**src/rtl/shift.sv**
```systemverilog
// Parameterised shift register: one-cycle parallel load, then one step per clock.
// Define SHIFT_ROTATE_EN to rotate; leave it undefined for a zero-fill logical shift.
module shift #(
   parameter int WIDTH = 4,
   parameter int DIR   = 0
) (
   input  logic             clk,
   input  logic             rst,
   input  logic [WIDTH-1:0] val,
   input  logic             en,
   output logic [WIDTH-1:0] out
);

   logic [WIDTH-1:0] q;
   logic [WIDTH-1:0] q_step;
   logic             fill_lsb;
   logic             fill_msb;

`ifdef SHIFT_ROTATE_EN
   // The bit leaving one end re-enters at the other.
   assign fill_lsb = q[WIDTH-1];
   assign fill_msb = q[0];
`else
   assign fill_lsb = 1'b0;
   assign fill_msb = 1'b0;
`endif

   always_comb begin
      q_step = q;
      if (DIR == 0) begin
         q_step = {q[WIDTH-2:0], fill_lsb};
      end else begin
         q_step = {fill_msb, q[WIDTH-1:1]};
      end
   end

   // No hold state: without rst or en the register always steps.
   always_ff @(posedge clk) begin
      if (rst) begin
         q <= '0;
      end else if (en) begin
         q <= val;
      end else begin
         q <= q_step;
      end
   end

   assign out = q;

endmodule

```
**config.mk**
```make
export PLATFORM = asap7
export DESIGN_NAME = shift
export DESIGN_NICKNAME = d
export VERILOG_FILES = /design/src/rtl/shift.sv
export SDC_FILE = /design/constraint.sdc
export NUM_CORES = 1
export LEC_CHECK = 0
export CORE_AREA = 2 2 6.1 6.3
export CORNER = TC
export DETAILED_ROUTE_END_ITERATION = 10
export DIE_AREA = 0 0 8.1 8.3
export DONT_BUFFER_PORTS = 1
export RECOVER_POWER = 100
export SETUP_SLACK_MARGIN = 15.0
export SYNTH_ARGS = -nofsm -noshare
export SYNTH_HDL_FRONTEND = slang
export SYNTH_SLANG_ARGS = --single-unit
```
**constraint.sdc**
```tcl
# times in ps, capacitances in fF
create_clock -name clk -period 140 [get_ports clk]
set_input_delay 7 -clock clk [delete_from_list [all_inputs] [get_ports clk]]
set_output_delay 7 -clock clk [all_outputs]
set_load 2 [all_outputs]
```
==> flow_summary.yaml, run 1 <==
synth:
  synth-seq-cells: 4
  yosys.area.top_type: "DFFHQNx1"
  synth_nets: 27
  synth_top_area_share_pct: 47.62
  yosys.cell_count.top_type: "INVx1"
  synth_flop_cell: "DFFHQNx1"
  synthCells: 20
  synthTopCellsByCount: "5 x INVx1, 4 x DFFHQNx1, 3 x AND2x2, 3 x NOR2x1, 3 x OA21x2"
  postSynthAreaPerCell_um2: 0.1224
  ys_seq_area_share_pct: 47.62
  ys_warn_count: 1
  yosysUniqueCellTypes: 7
  netlist_top_cells_area: "DFFHQNx1 48%, OA21x2 13%, AND2x2 11%, NOR2x1 11%, INVx1 8.9%"
  syn_area_um2: 2.449
  synthArstFlopShare_pct: 0
global_route:
  overflow: 0
  grt_pass1_vias: 201
  grt_pass1_wl_um: 91
  grt_max_degree: 8
  grtUsageTotal_pct: 1.294
detailed_routing:
  post_drt_wl_per_cell_um: 1.000
  wl_m4_um: 10
  dr.pass1.iters: 2
  drt_wl_total_um: 59
  vias: 176
  antenna_left: 0
  drcViolationCount: 0
  m2Wirelength_um: 22
  drtIter0Drc: 5
  via_per_inst: 2.983
  wl_m3_um: 20
place:
  place_inst: 49
  gp_congestion: 0.4648
  dp_slack_ps: 33.76
  port_buffers: 0
worst_setup_path:
  crit_slowest_cell: "DFFHQNx1"
  criticalPathCategory: "flop to flop"
  cp_top_family: "flip-flops"
  cp_num_buf_inv: 1
  worst_ep_required_time_ps: 162
  start_kind: "flop"
  worstSetupPathDepth: 3
  critical_path.endpoint_type: "flop"
  crit_fanout: 2
  cp_slowest_stage_delay_ps: 54
  worstPathArrival_ps: 140
  cp_cell_sequence: "NOR2x1 > OA21x2 > BUFx2"
  ff2ff_path_depth: 3
job:
  maxCapViolations: 0
sta:
  fin_crit_ps: 117.6
  final_hold_viol_count: 0
  slew_headroom_pct: 90.35
  finalCritPeriodShare_pct: 84.01
  layout_setup_ws_ps: 22.38
  worst_slew_pin_slew_ps: 30.87
  final_max_slew_viol_count: 0
  setup_violations: 0
  fin_worst_skew_ps: 1.031
  rsz0062_at_grt: "false"
  fmax_mhz: 8502
  fin_setup_tns_ps: 0
finish:
  largest_reg_flops: 4
  finalNonFillerCells: 59
  final_nets: 38
  antenna_cells: 0
  syn_to_final_growth_pct: 59.55
  drive_gt1_share_pct: 55.17
power:
  total_leakage_power_nw: 2.721
  powerDensity_nw_per_um2: 20920
  ir_worst_vdd_mv: 3.231
clocking:
  cts-root-buf: "BUFx2"
  insertion_delay_ps: 34
  numClockSinks: 4
  clkSlewWorstSetupHoldPaths_ps: 10
  tritoncts: "built"
  cts_buffers: 3
  h-tree-depth: 1
  cts_resized: 0
  max-clock-path-buffers: 2
  cts_setup_buffers: 0
  cts_hold_buf: 7
run_status:
  status: "finished, final reports clean"
floorplanning:
  io_pins: 11
  die_x_um: 8.100
  die_area_um2: 67.23
  dieHeight_um: 8.300
  rows: 15
  core_um2: 16.18
  start_util_pct: 15.13
min_path:
  hold_path_class: "primary input to flop"
  hold_depth: 3
## layer usage
metal	share of wire (%)	global-route usage, %	vias up
M7	0	0	-
M6	0	0	0
M5	8.5	0.6223	0
M4	17	2.400	4
M3	34	1.764	16
M2	37	1.860	80
M1	-	-	76
## tightest hold or removal path, cell delays in order
cell    delay [ps]
BUFx2           13
INVx1           12
OA21x2          19
## where the power goes
| part | internal [W] | switching (W) | total (W) |
|---|---|---|---|
| sequential | 0.0000360 | 0.000000967 | 0.0000370 |
| combinational | 0.00000559 | 0.00000458 | 0.0000102 |
| clock | 0.0000215 | 0.0000131 | 0.0000346 |
| total | 0.0000631 | 0.0000186 | 0.0000817 |
## logic make-up after synthesis
logic type | count (synthesis) | share of synthesized area, %
and+or+nand+nor | 7 | 25.00
AOI/OAI and AO/OA | 3 | 12.50
DFF | 4 | 47.62
buffers and inverters | 6 | 14.88
## final timing paths
check | startpoint | to | slack [ps]
max | out[0] | out[1] | 22
min | rst | out[3] | 5
max reg2reg | out[0] | out[1] | 22
min reg2reg | out[2] | out[3] | 74
## per-stage QoR
step	area, um2	hold slack [ps]	power (W)	util [%]
2_1_floorplan	2.449	10.24	0.00004519	-
3_3_place_gp	3.178	9.677	0.00004392	19.64
3_5_place_dp	3.178	9.695	0.00004397	19.64
4_1_cts	3.907	4.480	0.00008257	24.14
5_1_grt	3.907	5.947	0.00008543	24.14
6_report	3.907	4.963	0.00008174	24.14
## cells in the final DEF, fill, tap and decap left out
cell / n
AND2x2: 3
AND3x1: 1
BUFx2: 10
DFFHQNx1: 4
INVx1: 5
NOR2x1: 3
OA21x2: 3
## cell type report
cell class              count  area [um2]
clock buffers               3      0.2187
fillers                    89       12.28
inverters                   5      0.2187
multi-input cells          10      0.9185
flip-flops and latches      4       1.166
well taps                  30      0.8748
repair buffers              7      0.5103
Power figures use the tool's default switching activity.
==> inputs of run 2 (changes only) <==
- clock period: 140 -> 120 ps (I/O delays scaled with it)
==> flow_summary.yaml, run 2 (synthesis results as in run 1) <==
sta:
  fmax_mhz: 8729
  fin_worst_skew_ps: 1.092
  final_hold_viol_count: 0
  rsz0062_at_grt: "true"
  worst_slew_pin_slew_ps: 34.25
  fin_setup_tns_ps: 0
  finalCritPeriodShare_pct: 95.47
  final_max_slew_viol_count: 0
  slew_headroom_pct: 89.30
  setup_violations: 0
  fin_crit_ps: 114.6
finish:
  syn_to_final_growth_pct: 61.34
  antenna_cells: 0
  mostFrequentLayoutCells: "10 x BUFx2, 4 x DFFHQNx1"
  final_common_cell: "BUFx2"
  final_nets: 38
  post-route-util_pct: 24.41
  largest_reg_flops: 4
  drive_gt1_share_pct: 65.52
power:
  total_leakage_power_nw: 2.804
  p_comb_share_pct: 12.4
  ir_worst_vdd_mv: 5.030
  p_int_w: 0.00007366
  report.power.total_w: 0.00009526
  powerDensity_nw_per_um2: 24110
  switching_power_w: 0.00002160
  swShare_pct: 22.68
  seqPwrFrac_pct: 45.6
  p_clk_share_pct: 41.9
min_path:
  worstHoldStart: "rst"
  hold_path_class: "primary input to flop"
worst_setup_path:
  cp_num_buf_inv: 1
  critical_path.endpoint_type: "output port"
  cp_top_family: "flip-flops"
  worstPathArrival_ps: 109
  worst_ep_required_time_ps: 114
  crit_slowest_cell: "DFFHQNx1"
  crit_start: "out[1]"
  r2r_start: "out[1]"
  cp_slowest_stage_delay_ps: 58
  cp_cell_sequence: "INVx2"
  criticalPathCategory: "flop to output port"
  start_kind: "flop"
  crit_fanout: 2
global_route:
  grtUsageTotal_pct: 1.137
  grt_max_degree: 8
  overflow: 0
  grt_pass1_vias: 162
  grt_pass1_wl_um: 76
detailed_routing:
  wl_m4_um: 10
  antenna_left: 0
  drcViolationCount: 0
  post_drt_wl_per_cell_um: 0.9492
  wl_m3_um: 18
  m2Wirelength_um: 24
  via_per_inst: 2.949
  drt_wl_total_um: 56
  top_layer_used: "M5"
  dr.pass1.iters: 1
  drtIter0Drc: 0
  vias: 174
clocking:
  insertion_delay_ps: 34
  cts_buffers: 3
  cts-root-buf: "BUFx2"
  tritoncts: "built"
  h-tree-depth: 1
  numClockSinks: 4
  clkSlewWorstSetupHoldPaths_ps: 9
  max-clock-path-buffers: 2
floorplanning:
  start_util_pct: 15.13
  dieHeight_um: 8.300
  die_x_um: 8.100
  die_area_um2: 67.23
  rows: 15
  core_um2: 16.18
  io_pins: 11
place:
  gp_congestion: 0.4666
  port_buffers: 0
run_status:
  status: "finished, final reports clean"
job:
  maxCapViolations: 0
-- run 2: cell types whose count changed in the layout (fill, tap and decap cells not counted) --
cell / change
INVx1: -3
INVx2: +3
-- run 2: final timing paths --
kind | end | slack (ps) | cells after the start
worst max-delay path | out[1] | 5 | 1
worst min-delay path | out[3] | 5 | 3
worst max register to register | out[2] | 12 | 2
worst min register to register | out[3] | 74 | 2
-- run 2: area by class of cell --
cell class | instances | area, um2
clock buffers | 3 | 0.2187
multi-input cells | 10 | 0.9185
flip-flops and latches | 4 | 1.166
inverters | 5 | 0.2624
repair buffers | 7 | 0.5103
well taps | 30 | 0.8748
fillers | 80 | 12.23
-- run 2: layer usage --
layer	track usage, %	vias up
M7	0	-
M6	0	0
M5	0.2489	0
M4	2.340	4
M3	1.532	18
M2	1.705	76
M1	-	76
-- run 2: power by group through the flow --
| stage | Combinational (W) | Sequential (W) | Clock, W |
|---|---|---|---|
| after floorplan | 0.00000891 | 0.0000438 | 0 |
| after global placement | 0.00000728 | 0.0000440 | 0 |
| after detailed placement | 0.00000736 | 0.0000439 | 0 |
| after CTS | 0.0000122 | 0.0000436 | 0.0000409 |
| after global routing | 0.0000126 | 0.0000435 | 0.0000426 |
| final | 0.0000118 | 0.0000435 | 0.0000399 |
-- run 2: through the flow --
step / area, um2 / cells / setup slack [ps] / hold WS (ps)
after floorplan: 2.449 / 20 / 18.18 / 9.240
after global placement: 3.178 / 49 / 14.06 / 8.681
after detailed placement: 3.178 / 49 / 14.19 / 8.627
after CTS: 3.966 / 59 / 3.779 / 3.639
after global routing: 3.951 / 59 / 1.626 / 5.808
final: 3.951 / 59 / 5.438 / 4.710
-- run 2: repair_timing --
| action | 4_1_cts | 5_1_grt |
|---|---|---|
| gates resized for setup | 4 | 0 |
| hold buffers | 7 | 0 |
| setup endpoints to repair | 4 | 7 |
| setup buffers | 0 | 0 |
| pin swaps | 0 | 2 |
| endpoints found under the hold margin | 4 | 0 |
-- run 2: worst register-to-register path: stages, from the launching register on --
cell and delay, ps:
DFFHQNx1 58, NOR2x1 16, OA21x2 21
==> inputs of run 3 (changes only) <==
==> constraint.sdc (replaced) <==
# times in ps, capacitances in fF
create_clock -name clk -period 120 [get_ports clk]
set_input_delay 6 -clock clk [delete_from_list [all_inputs] [get_ports clk]]
set_output_delay 6 -clock clk [all_outputs]
set_load 5 [all_outputs]
==> flow_summary.yaml, run 3 (synthesis results as in run 1) <==
run_status:
  status: "complete, but fails checks"
  violations: "negative setup slack"
worst_setup_path:
  r2r_end: "out[2]"
  ff2ff_path_depth: 2
  cp_cell_sequence: "INVx2"
  cp_slowest_stage_delay_ps: 58
  r2r_start: "out[1]"
  start_kind: "flop"
  crit_slowest_cell: "DFFHQNx1"
  crit_fanout: 2
  ff2ff_setup_slack_ps: 13
  worst_ep_required_time_ps: 114
  worstPathArrival_ps: 116
  cp_top_family: "flip-flops"
  critical_path.endpoint_type: "output port"
  cp_num_buf_inv: 1
  criticalPathCategory: "flop to output port"
job:
  maxCapViolations: 0
detailed_routing:
  dr.pass1.iters: 1
  drtIter0Drc: 0
  drt_wl_total_um: 56
  post_drt_wl_per_cell_um: 0.9492
  antenna_left: 0
  wl_m3_um: 19
  vias: 177
  m2Wirelength_um: 23
  drcViolationCount: 0
  via_per_inst: 3.000
  wl_m4_um: 10
clocking:
  clkSlewWorstSetupHoldPaths_ps: 9
  max-clock-path-buffers: 2
  cts_setup_buffers: 0
  cts_buffers: 3
  tritoncts: "built"
  numClockSinks: 4
  cts-root-buf: "BUFx2"
  h-tree-depth: 1
  insertion_delay_ps: 34
power:
  total_leakage_power_nw: 2.842
  report.power.total_w: 0.00009769
  powerDensity_nw_per_um2: 24630
  ir_worst_vdd_mv: 5.144
sta:
  final_max_slew_viol_count: 0
  fmax_mhz: 8166
  slew_headroom_pct: 89.26
  final_hold_viol_count: 0
  fin_worst_skew_ps: 1.113
  fin_crit_ps: 122.5
  layout_setup_ws_ps: -2.456
  setup_violations: 3
  rsz0062_at_grt: "true"
  finalCritPeriodShare_pct: 102.0
  hold_slack_ps: 4.673
  worst_slew_pin_slew_ps: 34.38
floorplanning:
  die_x_um: 8.100
  rows: 15
  start_util_pct: 15.13
  die_area_um2: 67.23
  io_pins: 11
  dieHeight_um: 8.300
  core_um2: 16.18
finish:
  drive_gt1_share_pct: 68.97
  syn_to_final_growth_pct: 61.93
  final_nets: 38
  final_common_cell: "BUFx2"
  largest_reg_flops: 4
  antenna_cells: 0
  nFillCells: 82
  mostFrequentLayoutCells: "10 x BUFx2, 4 x INVx2, 4 x DFFHQNx1"
place:
  port_buffers: 0
  gp_congestion: 0.4666
global_route:
  grt_pass1_vias: 162
  grtUsageTotal_pct: 1.137
  grt_max_degree: 8
  grt_pass1_wl_um: 76
  overflow: 0
min_path:
  hold_depth: 3
  hold_end: "out[3]"
  worstHoldStart: "rst"
  hold_path_class: "primary input to flop"
==> run 3: cell types whose count changed in the layout (fill, tap and decap cells not counted) <==
cell / delta
INVx1: -1
INVx2: +1
==> run 3: repair_timing <==
action	in CTS	in global routing
pin swaps	3	2
endpoints found under the setup margin	4	7
gates resized for setup	4	0
endpoints found under the hold margin	4	0
hold buffers	7	0
==> run 3: through the flow <==
step	area [um2]	TNS, ps	cells	utilization (%)	setup slack, ps
6_report	3.966	-5.193	59	24.50	-2.456
2_1_floorplan	2.449	0	20	-	18.18
4_1_cts	3.966	-9.636	59	24.50	-4.026
3_3_place_gp	3.178	0	49	19.64	14.06
3_5_place_dp	3.178	0	49	19.64	14.19
5_1_grt	3.966	-16.72	59	24.50	-6.298
==> run 3: layer usage <==
layer  GRT usage, %  share of wire [%]  vias up
M1                -                  -       76
M2            1.705                 41       81
M3            1.532                 34       16
M4            2.340                 18        4
M5           0.2489                5.4        0
M6                0                  0        0
M7                0                  0        -
==> run 3: final cells by class <==
type,instances,area (um2),share of cell area (%)
flip-flops and latches,4,1.166,29.41
multi-input cells,10,0.9185,23.16
well taps,30,0.8748,22.06
repair buffers,7,0.5103,12.87
inverters,5,0.2770,6.985
clock buffers,3,0.2187,5.515
==> run 3: worst max path at each step <==
stage,slack (ps),end,depth (start not counted),startpoint
after global placement,14,out[2],2,out[1]
after floorplan,18,out[1],2,out[0]
final,-2,out[1],1,out[1]
after CTS,-4,out[1],1,out[1]
after detailed placement,14,out[2],2,out[1]
after global routing,-6,out[1],1,out[1]
==> run 3: power by group <==
part / leakage, nW / internal (W) / total [W] / switching, W
logic: 1.74 / 0.00000658 / 0.0000141 / 0.00000755
clock network: 0.205 / 0.0000251 / 0.0000400 / 0.0000149
registers: 0.899 / 0.0000420 / 0.0000436 / 0.00000158
==> run 3: worst register-to-register path: stages (launching register included) <==
cell and delay [ps]:
DFFHQNx1 58, NOR2x1 15, OA21x2 22
